--- src/rtl/puntaje_pkg.sv ---
// Shared game-state encodings, bonus ladder, and display helpers for the score unit.
package puntaje_pkg;

   localparam logic [2:0] OFF  = 3'd0;
   localparam logic [2:0] WLCM = 3'd1;
   localparam logic [2:0] CH   = 3'd2;
   localparam logic [2:0] GAME = 3'd3;
   localparam logic [2:0] WL   = 3'd4;
   localparam logic [2:0] PA   = 3'd5;

   typedef enum logic [1:0] {
      CV_IDLE  = 2'd0,
      CV_SHIFT = 2'd1,
      CV_DONE  = 2'd2
   } conv_state_t;

   // Bonus ladder {10, 30, 45, 60}; indices past the table give nothing.
   function automatic logic [6:0] bonus_table(input logic [2:0] idx);
      case (idx)
         3'd0:    bonus_table = 7'd10;
         3'd1:    bonus_table = 7'd30;
         3'd2:    bonus_table = 7'd45;
         3'd3:    bonus_table = 7'd60;
         default: bonus_table = 7'd0;
      endcase
   endfunction

   function automatic int score_max(input int digits);
      int r;
      r = 32'sd1;
      for (int i = 0; i < digits; i++) r = r * 32'sd10;
      return r - 32'sd1;
   endfunction

   // Segment order is {g,f,e,d,c,b,a}.
   function automatic logic [6:0] bcd_to_7seg(input logic [3:0] d);
      case (d)
         4'd0:    bcd_to_7seg = 7'b0111111;
         4'd1:    bcd_to_7seg = 7'b0000110;
         4'd2:    bcd_to_7seg = 7'b1011011;
         4'd3:    bcd_to_7seg = 7'b1001111;
         4'd4:    bcd_to_7seg = 7'b1100110;
         4'd5:    bcd_to_7seg = 7'b1101101;
         4'd6:    bcd_to_7seg = 7'b1111101;
         4'd7:    bcd_to_7seg = 7'b0000111;
         4'd8:    bcd_to_7seg = 7'b1111111;
         4'd9:    bcd_to_7seg = 7'b1101111;
         default: bcd_to_7seg = 7'b0000000;
      endcase
   endfunction

endpackage

--- src/rtl/puntaje_gen_bin2bcd.sv ---
// Sequential double-dabble converter: one shift/add-3 step per cycle,
// result published atomically when the last step completes.
module bin2bcd_seq
   import puntaje_pkg::*;
#(
   parameter int W      = 10,
   parameter int DIGITS = 3
) (
   input  logic                clk,
   input  logic                rst,
   input  logic                start,
   input  logic [W-1:0]        bin,
   output logic                busy,
   output logic                done,
   output logic [4*DIGITS-1:0] bcd
);

   localparam int CW = $clog2(W + 1);
   localparam int BW = 4 * DIGITS;

   conv_state_t   state_r;
   logic [W-1:0]  sh_r;
   logic [BW-1:0] scr_r;
   logic [BW-1:0] adj_s;
   logic [BW-1:0] nxt_s;
   logic [BW-1:0] bcd_r;
   logic [CW-1:0] step_r;
   logic          done_r;

   // Add-3 correction on every digit >= 5, then shift in the next binary bit.
   always_comb begin
      adj_s = scr_r;
      for (int d = 0; d < DIGITS; d++) begin
         if (scr_r[4*d +: 4] >= 4'd5) adj_s[4*d +: 4] = scr_r[4*d +: 4] + 4'd3;
         else                         adj_s[4*d +: 4] = scr_r[4*d +: 4];
      end
      nxt_s = {adj_s[BW-2:0], sh_r[W-1]};
   end

   // Idle / shift / done sequencer.
   always_ff @(posedge clk or posedge rst) begin
      if (rst) begin
         state_r <= CV_IDLE;
         sh_r    <= '0;
         scr_r   <= '0;
         step_r  <= '0;
         bcd_r   <= '0;
         done_r  <= 1'b0;
      end else begin
         case (state_r)
            CV_IDLE: begin
               done_r <= 1'b0;
               if (start) begin
                  sh_r    <= bin;
                  scr_r   <= '0;
                  step_r  <= '0;
                  state_r <= CV_SHIFT;
               end
            end
            CV_SHIFT: begin
               scr_r  <= nxt_s;
               sh_r   <= {sh_r[W-2:0], 1'b0};
               step_r <= step_r + CW'(1);
               if (step_r == CW'(W - 1)) begin
                  bcd_r   <= nxt_s;
                  done_r  <= 1'b1;
                  state_r <= CV_DONE;
               end
            end
            CV_DONE: begin
               done_r  <= 1'b0;
               state_r <= CV_IDLE;
            end
            default: begin
               done_r  <= 1'b0;
               state_r <= CV_IDLE;
            end
         endcase
      end
   end

   assign busy = (state_r != CV_IDLE);
   assign done = done_r;
   assign bcd  = bcd_r;

endmodule

--- src/rtl/puntaje_gen.sv ---
// Saturating game score with bonus ladder and session record; both values are
// converted to BCD in the background and shown on two 7-segment banks.
module puntaje_gen
   import puntaje_pkg::*;
#(
   parameter int TICK_DIV = 27000000,
   parameter int DIGITS   = 3,
   parameter int SCORE_W  = 10,
   parameter int BONUS_N  = 3
) (
   input  logic                 clk,
   input  logic                 rst,
   input  logic [2:0]           presente,
   input  logic [1:0]           W_or_L,
   input  logic                 bono_tomado,
   output logic [SCORE_W-1:0]   puntaje_bin,
   output logic [SCORE_W-1:0]   record_bin,
   output logic [7*DIGITS-1:0]  display_puntaje,
   output logic [7*DIGITS-1:0]  display_record,
   output logic                 nuevo_record
);

   localparam int TW   = (TICK_DIV > 1) ? $clog2(TICK_DIV) : 1;
   localparam int SW1  = SCORE_W + 1;
   localparam int SMAX = score_max(DIGITS);
   localparam int BW   = 4 * DIGITS;
   localparam int DW   = 7 * DIGITS;

   logic [TW-1:0]      tcnt_r;
   logic               tick_s;
   logic               playing_s;
   logic               bono_prev_r;
   logic               bono_ok_s;
   logic [2:0]         bidx_r;
   logic [2:0]         prev_st_r;
   logic [SCORE_W-1:0] score_r;
   logic [SCORE_W-1:0] record_r;
   logic               nuevo_r;
   logic [SW1-1:0]     sum_s;
   logic [SW1-1:0]     sat_s;
   logic [SCORE_W-1:0] last_p_r, last_r_r;
   logic               start_p_s, start_r_s;
   logic               busy_p_s, busy_r_s, done_p_s, done_r_s;
   logic [BW-1:0]      bcd_p_s, bcd_r_s;
   logic [DW-1:0]      seg_p_s, seg_r_s;
   logic [DW-1:0]      disp_p_r, disp_r_r;

   assign playing_s = (presente == GAME) && (W_or_L == 2'b00);
   assign tick_s    = (presente == GAME) && (tcnt_r == TW'(TICK_DIV - 1));
   assign bono_ok_s = bono_tomado && !bono_prev_r && playing_s && (bidx_r < 3'(BONUS_N));

   // Tick and bonus merge into one widened sum, clamped to the display range.
   always_comb begin
      sum_s = {1'b0, score_r};
      if (tick_s) sum_s = sum_s + SW1'(1);
      else        sum_s = sum_s;
      if (bono_ok_s) sum_s = sum_s + SW1'(bonus_table(bidx_r));
      else           sum_s = sum_s;
      if (sum_s > SW1'(SMAX)) sat_s = SW1'(SMAX);
      else                    sat_s = sum_s;
   end

   // Time-point divider: runs in GAME, frozen in PA, cleared elsewhere.
   always_ff @(posedge clk or posedge rst) begin
      if (rst) begin
         tcnt_r <= '0;
      end else begin
         case (presente)
            GAME:    tcnt_r <= tick_s ? '0 : tcnt_r + TW'(1);
            PA:      tcnt_r <= tcnt_r;
            default: tcnt_r <= '0;
         endcase
      end
   end

   // Score, bonus index and edge/state history.
   always_ff @(posedge clk or posedge rst) begin
      if (rst) begin
         score_r     <= '0;
         bidx_r      <= 3'd0;
         bono_prev_r <= 1'b0;
         prev_st_r   <= OFF;
      end else begin
         bono_prev_r <= bono_tomado;
         prev_st_r   <= presente;
         case (presente)
            GAME: begin
               if (playing_s) score_r <= sat_s[SCORE_W-1:0];
               if (bono_ok_s) bidx_r <= bidx_r + 3'd1;
            end
            WL, PA: begin
               score_r <= score_r;
               bidx_r  <= bidx_r;
            end
            default: begin
               score_r <= '0;
               bidx_r  <= 3'd0;
            end
         endcase
      end
   end

   // Record is only judged on the GAME -> WL transition.
   always_ff @(posedge clk or posedge rst) begin
      if (rst) begin
         record_r <= '0;
         nuevo_r  <= 1'b0;
      end else if ((presente == WL) && (prev_st_r == GAME)) begin
         if (score_r > record_r) begin
            record_r <= score_r;
            nuevo_r  <= 1'b1;
         end
      end else if (presente != WL) begin
         nuevo_r <= 1'b0;
      end
   end

   assign start_p_s = !busy_p_s && (score_r != last_p_r);
   assign start_r_s = !busy_r_s && (record_r != last_r_r);

   // Remember the value each converter was last launched with.
   always_ff @(posedge clk or posedge rst) begin
      if (rst) begin
         last_p_r <= '0;
         last_r_r <= '0;
      end else begin
         if (start_p_s) last_p_r <= score_r;
         if (start_r_s) last_r_r <= record_r;
      end
   end

   bin2bcd_seq #(.W(SCORE_W), .DIGITS(DIGITS)) u_bcd_puntaje (
      .clk(clk), .rst(rst), .start(start_p_s), .bin(score_r),
      .busy(busy_p_s), .done(done_p_s), .bcd(bcd_p_s)
   );

   bin2bcd_seq #(.W(SCORE_W), .DIGITS(DIGITS)) u_bcd_record (
      .clk(clk), .rst(rst), .start(start_r_s), .bin(record_r),
      .busy(busy_r_s), .done(done_r_s), .bcd(bcd_r_s)
   );

   // Most significant digit goes to the lowest segment slice.
   always_comb begin
      seg_p_s = '0;
      seg_r_s = '0;
      for (int d = 0; d < DIGITS; d++) begin
         seg_p_s[7*(DIGITS-1-d) +: 7] = bcd_to_7seg(bcd_p_s[4*d +: 4]);
         seg_r_s[7*(DIGITS-1-d) +: 7] = bcd_to_7seg(bcd_r_s[4*d +: 4]);
      end
   end

   // Display banks latch only on a finished conversion.
   always_ff @(posedge clk or posedge rst) begin
      if (rst) begin
         disp_p_r <= {DIGITS{7'b0111111}};
         disp_r_r <= {DIGITS{7'b0111111}};
      end else begin
         if (done_p_s) disp_p_r <= seg_p_s;
         if (done_r_s) disp_r_r <= seg_r_s;
      end
   end

   assign puntaje_bin     = score_r;
   assign record_bin      = record_r;
   assign nuevo_record    = nuevo_r;
   assign display_puntaje = disp_p_r;
   assign display_record  = disp_r_r;

endmodule
--- config.mk ---
export PLATFORM = ihp-sg13g2
export DESIGN_NAME = puntaje_gen
export DESIGN_NICKNAME = d
export VERILOG_FILES = /design/src/rtl/puntaje_pkg.sv /design/src/rtl/puntaje_gen_bin2bcd.sv /design/src/rtl/puntaje_gen.sv
export SDC_FILE = /design/constraint.sdc
export NUM_CORES = 1
export LEC_CHECK = 0
export BUFFER_PORTS_ARGS = -buffer_cell sg13g2_buf_1
export CORE_MARGIN = 17
export CORE_UTILIZATION = 54
export CTS_BUF_LIST = sg13g2_buf_4
export CTS_CLUSTER_SIZE = 8
export DETAILED_ROUTE_END_ITERATION = 8
export PLACE_DENSITY = 0.73
export SKIP_LAST_GASP = 1
export SYNTH_ARGS = -nofsm -noshare
export SYNTH_HDL_FRONTEND = slang
export SYNTH_SLANG_ARGS = --single-unit
--- constraint.sdc ---
create_clock -name clk -period 4.95 [get_ports clk]
set_input_delay 0.2475 -clock clk [delete_from_list [all_inputs] [get_ports clk]]
set_output_delay 0.2475 -clock clk [all_outputs]
set_load 0.005 [all_outputs]
==> results.sh, run 1 <==
export IMPL_cap_violations=0
export IMPL_pwr_share_clk=0.160
export IMPL_pwr_share_seq=0.601
export IMPL_grt_overflow=0
export IMPL_drcViolationCount=0
export IMPL_p_int_w=0.00345
export IMPL_fin_worst_skew_ns=0.0131
export IMPL_crit_start="presente[2]"
export IMPL_synth_area_sq_um=19800
export IMPL_synth_compound_area_frac=0.158
export IMPL_synthDistinctLibCells=37
export IMPL_synth_simple_area_share=0.175
export IMPL_clock_latency_ns=0.39
export IMPL_cp_max_fo=7
export IMPL_cts_setup_buffers=0
export IMPL_ir_worst_vdd_mv=3.54
export IMPL_drt_initial_drc_count=647
export IMPL_antennaDiodeCount=0
export IMPL_drive_above_1_share=0.0433
export IMPL_dr_pass1_iters=5
export IMPL_synth_area_top_cells="dfrbpq_1 (49%), mux2_1 (7.0%), o21ai_1 (6.6%)"
export IMPL_rsz0062_at_grt="no"
export IMPL_required_ns=5.22
export IMPL_synth_xor_area_frac=0.0330
export IMPL_post_route_period_util=0.572
export IMPL_ios=71
export IMPL_die_x_um=225
export IMPL_critPathSlowestCell="dlygate4sd3_1"
export IMPL_violations="fanout limit"
export IMPL_dpl_cell_count=1306
export IMPL_max_stage_delay_ns=0.37
export IMPL_grt_max_degree=17
export IMPL_cts_path_max_buffers=3
export IMPL_cts_hold_buffers_added=3
export IMPL_vias=8794
export IMPL_start_util=0.548
export IMPL_cts_tree="done"
export IMPL_grt_pass1_vias=8853
export IMPL_h_tree_depth=5
export IMPL_area_delta_synth_final_pct=5.64
export IMPL_ys_ff_latch=197
export IMPL_drv_fanout=1
export IMPL_hp_class="input pin to asynchronous set/reset pin"
export IMPL_tns_ns=0
export IMPL_crit_path_start_kind="input pin"
export IMPL_crit_chain="dlygate4sd3_1 -> buf_1 -> nand3b_1 -> or3_2 -> nor4_2 -> mux2_2 -> or4_2 -> a221oi_1 -> nor3_2 -> xnor2_1 -> and4_1 -> o21ai_1 -> a21o_1"
export IMPL_worstMarginPinSlew_ns=0.452
export IMPL_vias_per_cell=6.45
export IMPL_antenna_found_initial=0
export IMPL_critical_path_class="input pin to flip-flop"
export IMPL_clkTransAtPathRegs_ns=0.05
export IMPL_stdcell_count=1364
export IMPL_final_nets=1369
export IMPL_p_sw_w=0.00114
export IMPL_synth_comb_area_leader="simple AND/OR/NAND/NOR gates"
export IMPL_dp_hpwl_mm=23.9
export IMPL_rows=50
export IMPL_drt_antenna_violating_nets=0
export IMPL_synthMuxAreaShare=0.0717
export IMPL_hold_violations=0
export IMPL_numClockSinks=197
export IMPL_outcome="finished, violations left"
export IMPL_grt_pass1_wl_mm=53.2
export IMPL_nWellTaps=0
export IMPL_end_kind="flip-flop"
export IMPL_fmax_mhz=353
export IMPL_layout_commonest_cell="dfrbpq_1"
export IMPL_yosysTopAreaCell="dfrbpq_1"
export IMPL_postCtsResizedCells=0
export IMPL_yosysTopAreaCellShare=0.488
export IMPL_grt_total_usage=0.0842
export IMPL_dieHeight_um=225
export IMPL_port_buffer_count=70
export IMPL_cts_buffers=49
export IMPL_drv_slew=0
export IMPL_avgRoutedWirePerCell_um=23.5
export IMPL_final_cell_mix="dfrbpq_1 (197), buf_1 (180), o21ai_1 (144)"
export IMPL_r2r_start="tcnt_r[1]"
export IMPL_combPwrFrac=0.239
export IMPL_gp_congestion=0.492
export IMPL_syn_nets=1257
export IMPL_worst_path_buf_inv=2
export IMPL_p_leak_nw=1040
export IMPL_relSlewSlack=0.820
export IMPL_setup_violations=0
export IMPL_synthCells=1249
export IMPL_synth_area_per_cell_sq_um=15.8
export IMPL_dieArea_sq_um=50800
export IMPL_period_minus_slack_ns=2.83
export IMPL_cp_top_family="simple AND/OR/NAND/NOR gates"
export IMPL_drt_wl_total_mm=32.1
export IMPL_yosys_warnings=1
export IMPL_cts_root_buf="buf_4"
export IMPL_fp_coreArea_sq_um=36100
export IMPL_cp_arrival_ns=3.10
export IMPL_fillers=1960
export IMPL_synth_seq_area_share=0.488
export IMPL_p_per_area_nw_per_um2=220
export IMPL_power_switching_share=0.249
[sequential cells by signal, summed over array words and instances, names as in the netlist, 12 cells and up]
register             flops
display_record          21
u_bcd_puntaje.scr_r     12
u_bcd_record.scr_r      12
u_bcd_record.bcd        12
u_bcd_puntaje.bcd       12
display_puntaje         21
tcnt_r                  25
[Yosys cell counts (all sizes together)]
master / number
o21ai: 144
nand3: 31
nor3: 44
and4: 3
inv: 90
nand4: 16
and2: 9
a21o: 26
or3: 4
and3: 6
nand2b: 21
nor2: 104
dfrbpq: 197
mux2: 78
a22oi: 29
nand3b: 11
a221oi: 17
xor2: 11
nor4: 12
or2: 18
nor2b: 15
buf: 123
nand2: 99
a21oi: 101
xnor2: 34
or4: 6
[layer usage]
metal,share of wire,GRT usage,wire [um]
Metal2,0.51,0.207,16500
Metal3,0.45,0.135,14500
Metal4,0.034,0.00284,1090
Metal5,0.000062,0,2
[cells by family (layout without fill, tap and decap cells)]
| kind of cell | Yosys count | in the layout |
|---|---|---|
| AOI/OAI and AO/OA | 317 | 317 |
| buffers and inverters | 213 | 328 |
| and+or+nand+nor | 399 | 399 |
| xor gates and xnor gates | 45 | 45 |
| muxes | 78 | 78 |
| DFF | 197 | 197 |
[stage by stage]
step	power [W]	instance area [sq um]	hold WS, ns	setup slack (ns)	util
2_1_floorplan	0.00364	19800	0.271	1.15	-
3_3_place_gp	0.00386	20100	0.279	2.22	0.557
3_5_place_dp	0.00389	20100	0.284	2.13	0.557
4_1_cts	0.00462	20900	0.00135	2.20	0.579
5_1_grt	0.00485	20900	0.178	2.02	0.579
6_report	0.00460	20900	0.185	2.12	0.579
[path summary, 6_finish.rpt]
check | endpoint | slack [ns] | depth (start not counted)
min in group clk | puntaje_bin[8] | 0.27 | 5
max in group asynchronous | display_record[9] | 3.51 | 7
max reg2reg | puntaje_bin[4] | 2.22 | 11
max | puntaje_bin[4] | 2.12 | 13
min reg2reg | display_puntaje[1] | 0.29 | 2
min | display_puntaje[17] | 0.18 | 2
[layout make-up]
cell class,instances,area (sq um),area share
timing repair buffer,184,1370,0.0656
multi-input combinational,839,8660,0.414
clock inverter,5,27.2,0.00130
clock buffer,49,711,0.0340
inverter,90,490,0.0234
sequential,197,9650,0.462
[power groups by stage]
| stage | clock [W] | combinational [W] | sequential (W) |
|---|---|---|---|
| after floorplan | 0 | 0.000925 | 0.00272 |
| after global placement | 0 | 0.00107 | 0.00279 |
| after detailed placement | 0 | 0.00110 | 0.00279 |
| after CTS | 0.000753 | 0.00111 | 0.00276 |
| after global routing | 0.000815 | 0.00124 | 0.00279 |
| final | 0.000737 | 0.00110 | 0.00276 |
(Power assumes the default switching activity.)
==> run 2: changes to the inputs <==
==> constraint.sdc (replaced) <==
create_clock -name clk -period 2.7 [get_ports clk]
set_input_delay 0.135 -clock clk [delete_from_list [all_inputs] [get_ports clk]]
set_output_delay 0.135 -clock clk [all_outputs]
set_load 0.005 [all_outputs]
==> run 2 against run 1 <==
Net effect: the flow still finishes with violations (fanout limit); power is 83% higher; flip-flop and latch count stayed put; combinational power is 83% higher; clock power is 85% higher; core utilization is 0.22 points higher; largest cell class unchanged.
==> results.sh, run 2 (synthesis results as in run 1) <==
export IMPL_period_minus_slack_ns=2.53
export IMPL_final_cell_mix="dfrbpq_1 (197), buf_1 (187), o21ai_1 (144)"
export IMPL_cp_max_fo=5
export IMPL_stdcell_count=1373
export IMPL_cts_path_max_buffers=3
export IMPL_vias=8908
export IMPL_dpl_cell_count=1313
export IMPL_total_power_w=0.00843
export IMPL_drcViolationCount=0
export IMPL_clkTransAtPathRegs_ns=0.05
export IMPL_power_switching_share=0.249
export IMPL_rows=50
export IMPL_relSlewSlack=0.800
export IMPL_min_from="W_or_L[1]"
export IMPL_drive_above_1_share=0.0444
export IMPL_antenna_found_initial=0
export IMPL_grt_pass1_vias=8796
export IMPL_fin_ws_ns=0.172
export IMPL_required_ns=2.98
export IMPL_p_sw_w=0.00210
export IMPL_p_per_area_nw_per_um2=402
export IMPL_regMostFlops="tcnt_r"
export IMPL_reg2reg_slack_ns=0.17
export IMPL_grt_pass1_wl_mm=53.7
export IMPL_drv_fanout=1
export IMPL_ios=71
export IMPL_dieHeight_um=225
export IMPL_dieArea_sq_um=50800
export IMPL_ir_worst_vdd_mv=9.09
export IMPL_grt_max_degree=17
export IMPL_vias_per_cell=6.49
export IMPL_rsz0062_at_grt="no"
export IMPL_outcome="finished, violations left"
export IMPL_setup_violations=0
export IMPL_drv_slew=0
export IMPL_clock_latency_ns=0.40
export IMPL_post_route_period_util=0.936
export IMPL_cp_arrival_ns=2.81
export IMPL_p_int_w=0.00633
export IMPL_die_x_um=225
export IMPL_cts_buffers=49
export IMPL_hold_ws_ns=0.165
export IMPL_nWellTaps=0
export IMPL_cap_violations=0
export IMPL_fmax_mhz=396
export IMPL_r2r_start="tcnt_r[11]"
export IMPL_tns_ns=0
export IMPL_worstMarginPinSlew_ns=0.502
export IMPL_p_leak_nw=1040
export IMPL_largest_register_ffs=25
export IMPL_cts_tree="done"
export IMPL_start_util=0.548
export IMPL_avgRoutedWirePerCell_um=23.9
export IMPL_hp_class="input pin to flip-flop"
export IMPL_grt_total_usage=0.0853
export IMPL_grt_overflow=0
export IMPL_rr_endpoint="puntaje_bin[4]"
export IMPL_dr_pass1_iters=5
export IMPL_area_delta_synth_final_pct=6.03
export IMPL_antennaDiodeCount=0
export IMPL_numClockSinks=197
export IMPL_combPwrFrac=0.238
export IMPL_pwr_share_seq=0.601
export IMPL_gp_congestion=0.490
export IMPL_pwr_share_clk=0.161
export IMPL_drt_antenna_violating_nets=0
export IMPL_holdPathEnd="puntaje_bin[8]"
export IMPL_place_ws_ns=0.163
export IMPL_crit_path_start_kind="flip-flop"
export IMPL_cts_root_buf="buf_4"
export IMPL_port_buffer_count=70
export IMPL_violations="fanout limit"
export IMPL_final_nets=1378
export IMPL_hold_depth=5
export IMPL_end_kind="flip-flop"
export IMPL_rr_worst_depth=12
export IMPL_dp_hpwl_mm=24.6
export IMPL_drt_initial_drc_count=638
export IMPL_hold_violations=0
export IMPL_fillers=1946
export IMPL_fp_coreArea_sq_um=36100
export IMPL_layout_commonest_cell="dfrbpq_1"
export IMPL_critical_path_class="flip-flop to flip-flop"
export IMPL_fin_worst_skew_ns=0.0134
export IMPL_h_tree_depth=5
export IMPL_drt_wl_total_mm=32.8
run 2: changes by cell type in the layout (fill, tap and decap cells not counted):
cell,change
inv_2,+1
dlygate4sd3_1,+1
buf_1,+7
buf_2,+1
inv_1,-1
run 2: worst max-delay path by stage:
stage,from,endpoint,slack [ns],cells after the start
2_1_floorplan,tcnt_r[1],puntaje_bin[3],0.32,15
3_3_place_gp,presente[0],puntaje_bin[4],0.27,12
6_report,tcnt_r[11],puntaje_bin[4],0.17,12
3_5_place_dp,tcnt_r[10],puntaje_bin[4],0.16,11
5_1_grt,tcnt_r[11],puntaje_bin[4],0.05,11
4_1_cts,tcnt_r[11],puntaje_bin[4],0.13,11
run 2: routing by layer:
metal,wire length [um],vias up,GRT usage
Metal1,-,4636,-
Metal2,17000,4081,0.211
Metal5,0,-,0
Metal3,14900,191,0.138
Metal4,863,0,0
run 2: what timing repair did:
item	CTS	global route
hold buffers	3	2
hold endpoints to repair	3	2
resized for setup	0	0
setup buffers	0	1
setup endpoints to repair	0	4
run 2: critical path, cell delays in order, from the launching register on:
cell      delay [ns]
dfrbpq_1        0.22
nand3_1         0.23
or3_1           0.24
nor4_2          0.21
mux2_2          0.25
or4_2           0.27
a221oi_1        0.15
buf_2           0.13
nor3_2          0.05
xnor2_1         0.12
and4_1          0.11
o21ai_1         0.24
a21o_1          0.18
run 2: area by class of cell:
class	count	area, sq um	area share
Clock buffer	49	711	0.0339
Clock inverter	5	27.2	0.00130
Inverter	90	492	0.0234
Multi-Input combinational cell	839	8660	0.413
Sequential cell	197	9650	0.460
Timing Repair Buffer	193	1450	0.0690
run 2: metrics by stage:
step,cell area [sq um],util
floorplan,19800,-
global placement,20200,0.558
detailed placement,20200,0.558
CTS,20900,0.580
global route,21000,0.581
finish,21000,0.581
run 2: power by group through the flow:
stage                     combinational, W  clock, W  sequential [W]
after floorplan                    0.00170         0         0.00496
after global routing               0.00227   0.00150         0.00512
after global placement             0.00196         0         0.00511
after detailed placement           0.00200         0         0.00513
final                              0.00201   0.00136         0.00507
after CTS                          0.00202   0.00138         0.00507
==> run 3: changes to the inputs <==
--- a/config.mk
+++ b/config.mk
@@ -7,12 +7,14 @@
 export LEC_CHECK = 0
 export BUFFER_PORTS_ARGS = -buffer_cell sg13g2_buf_1
 export CORE_MARGIN = 17
-export CORE_UTILIZATION = 54
+export CORE_UTILIZATION = 62
 export CTS_BUF_LIST = sg13g2_buf_4
 export CTS_CLUSTER_SIZE = 8
 export DETAILED_ROUTE_END_ITERATION = 8
-export PLACE_DENSITY = 0.73
+export PLACE_DENSITY = 0.83
 export SKIP_LAST_GASP = 1
 export SYNTH_ARGS = -nofsm -noshare
 export SYNTH_HDL_FRONTEND = slang
+export SYNTH_HIERARCHICAL = 1
 export SYNTH_SLANG_ARGS = --single-unit
+export TNS_END_PERCENT = 30
==> run 3 against run 2 <==
Net effect: the flow still finishes with violations (fanout limit); flip-flop and latch count unchanged; setup slack improved by 0.075 ns; via count decreased by 2.3%; area after synthesis decreased by 0.59%; critical endpoint is now puntaje_bin[2]; highest routed layer unchanged; clock power about the same; critical path type unchanged; first-iteration DRC count decreased by 22%; cell area decreased by 0.11%.
==> results.sh, run 3 <==
export IMPL_yosysTopAreaCell="dfrbpq_1"
export IMPL_final_cell_mix="dfrbpq_1 (197), buf_1 (177), o21ai_1 (168)"
export IMPL_ir_worst_vdd_mv=3.52
export IMPL_synth_area_top_cells="dfrbpq_1 (49%), mux2_1 (7.9%), o21ai_1 (7.7%)"
export IMPL_synth_xor_area_frac=0.0347
export IMPL_drive_above_1_share=0.0469
export IMPL_multi_input_area_sq_um=8640
export IMPL_syn_nets=1233
export IMPL_tns_ns=0
export IMPL_drv_fanout=1
export IMPL_layout_commonest_cell="dfrbpq_1"
export IMPL_grt_overflow=0
export IMPL_clock_latency_ns=0.40
export IMPL_cts_path_max_buffers=3
export IMPL_stdcell_count=1366
export IMPL_violations="fanout limit"
export IMPL_end_kind="flip-flop"
export IMPL_rsz0062_at_grt="no"
export IMPL_drt_antenna_violating_nets=0
export IMPL_regMostFlops="tcnt_r"
export IMPL_dieArea_sq_um=45000
export IMPL_drcViolationCount=0
export IMPL_crit_path_start_kind="flip-flop"
export IMPL_required_ns=2.98
export IMPL_synth_area_per_cell_sq_um=16.1
export IMPL_grt_pass1_vias=8620
export IMPL_hp_class="input pin to flip-flop"
export IMPL_worstMarginPinSlew_ns=0.530
export IMPL_cts_setup_buffers=0
export IMPL_relSlewSlack=0.789
export IMPL_use_metal2=0.240
export IMPL_gr_usage_metal3=0.146
export IMPL_synth_commonest_cells="dfrbpq_1 (197), o21ai_1 (168), nand2_1 (107)"
export IMPL_reg2reg_slack_ns=0.25
export IMPL_setup_violations=0
export IMPL_seq_area_sq_um=9650
export IMPL_area_delta_synth_final_pct=6.54
export IMPL_hold_violations=0
export IMPL_drv_slew=0
export IMPL_dr_pass1_iters=4
export IMPL_rows=46
export IMPL_cts_root_buf="buf_4"
export IMPL_synth_simple_area_share=0.172
export IMPL_cts_buffers=49
export IMPL_antennaDiodeCount=0
export IMPL_synthMuxAreaShare=0.0803
export IMPL_h_tree_depth=5
export IMPL_fp_coreArea_sq_um=30900
export IMPL_dp_hpwl_mm=23.5
export IMPL_drt_initial_drc_count=495
export IMPL_p_per_area_nw_per_um2=381
export IMPL_outcome="finished, violations left"
export IMPL_period_minus_slack_ns=2.45
export IMPL_synthDistinctLibCells=35
export IMPL_synth_most_common_cell="dfrbpq_1"
export IMPL_ios=71
export IMPL_fin_util=0.679
export IMPL_cp_max_fo=8
export IMPL_post_route_period_util=0.908
export IMPL_cap_violations=0
export IMPL_synth_seq_area_share=0.490
export IMPL_yosysTopAreaCellShare=0.490
export IMPL_avgRoutedWirePerCell_um=23.2
export IMPL_grt_total_usage=0.0942
export IMPL_dpl_cell_count=1307
export IMPL_clkTransAtPathRegs_ns=0.05
export IMPL_grt_max_degree=17
export IMPL_vias_per_cell=6.37
export IMPL_antenna_found_initial=0
export IMPL_synth_area_sq_um=19700
export IMPL_fin_worst_skew_ns=0.0119
export IMPL_port_buffer_count=70
export IMPL_final_nets=1371
export IMPL_vias=8707
export IMPL_top_usage_layer="Metal2"
export IMPL_critical_path_class="flip-flop to flip-flop"
export IMPL_cp_arrival_ns=2.74
export IMPL_die_x_um=212
export IMPL_nWellTaps=0
export IMPL_fillers=1474
export IMPL_gp_congestion=0.513
export IMPL_largest_register_ffs=25
export IMPL_ys_ff_latch=197
export IMPL_p_leak_nw=725
export IMPL_cts_tree="done"
export IMPL_synth_top_flop_cell="dfrbpq_1"
export IMPL_dieHeight_um=212
export IMPL_drt_wl_total_mm=31.7
export IMPL_synthCells=1225
export IMPL_yosys_warnings=5
export IMPL_start_util=0.637
export IMPL_synth_comb_area_leader="simple AND/OR/NAND/NOR gates"
export IMPL_grtUsagemetal4=0.000785
export IMPL_synth_compound_area_frac=0.152
export IMPL_numClockSinks=197
export IMPL_fmax_mhz=408
export IMPL_grt_pass1_wl_mm=52.0
run 3: cell count changes in the layout (fill, tap and decap cells not counted), sizes merged, moves of 9 or more:
cell / delta
a22oi: +14
a21oi: -26
nor2: -25
a221oi: -9
o21ai: +24
nor3: -22
inv: +9
nor2b: +17
a21o: -10
mux2: +9
nand3: +9
run 3: final cells by class:
| type | count | area share |
|---|---|---|
| Clock buffer | 49 | 0.0339 |
| Clock inverter | 5 | 0.00130 |
| Inverter | 99 | 0.0259 |
| Multi-Input combinational cell | 831 | 0.412 |
| Sequential cell | 197 | 0.460 |
| Timing Repair Buffer | 185 | 0.0665 |
run 3: path summary, 6_finish.rpt:
path,from,cells past startpoint,end
setup reg to reg,tcnt_r[11],12,puntaje_bin[2]
hold reg to reg,display_record[13],2,display_record[13]
min in group asynchronous,rst,3,u_bcd_puntaje/scr_r[3]
setup / recovery,tcnt_r[11],12,puntaje_bin[2]
hold / removal,W_or_L[1],6,puntaje_bin[3]
max in group asynchronous,rst,6,last_r_r[8]
run 3: where the power goes:
| group | internal, W | switching [W] |
|---|---|---|
| Sequential | 0.00463 | 0.000290 |
| Clock | 0.000670 | 0.000666 |
| Combinational | 0.000794 | 0.000939 |
run 3: per-layer routing:
layer	up-vias	wire [um]
Metal1	4607	-
Metal2	3928	17000
Metal3	172	13900
Metal4	0	809
Metal5	-	0
run 3: stage by stage:
stage	power, W	hold WS (ns)	area [sq um]	worst slack [ns]
floorplan	0.00633	0.167	19700	0.385
global placement	0.00663	0.251	20100	0.355
detailed placement	0.00670	0.252	20100	0.272
CTS	0.00801	0.150	21000	0.271
global route	0.00838	0.171	21000	0.0766
finish	0.00799	0.176	21000	0.247
run 3: kinds of logic after synthesis:
logic type | count (synthesis)
simple gates | 387
mux | 87
compound gates | 310
xor+xnor | 47
flops | 197
buf+inv | 197
run 3: critical path, stage by stage, from the launching register on:
cell and delay, ns:
dfrbpq_1 0.23, nand3_1 0.17, or4_1 0.31, or4_1 0.24
a22oi_1 0.29, a21oi_1 0.13, a22oi_1 0.19, xnor2_1 0.12
nand3b_1 0.14, a221oi_1 0.23, a21oi_2 0.12, nand2b_2 0.13
nand2_1 0.05
run 3: timing repair:
item                       in CTS  in global routing
hold buffers                    5                  0
resized for setup               0                  0
setup endpoints to repair       0                  0
hold endpoints to repair        6                  0
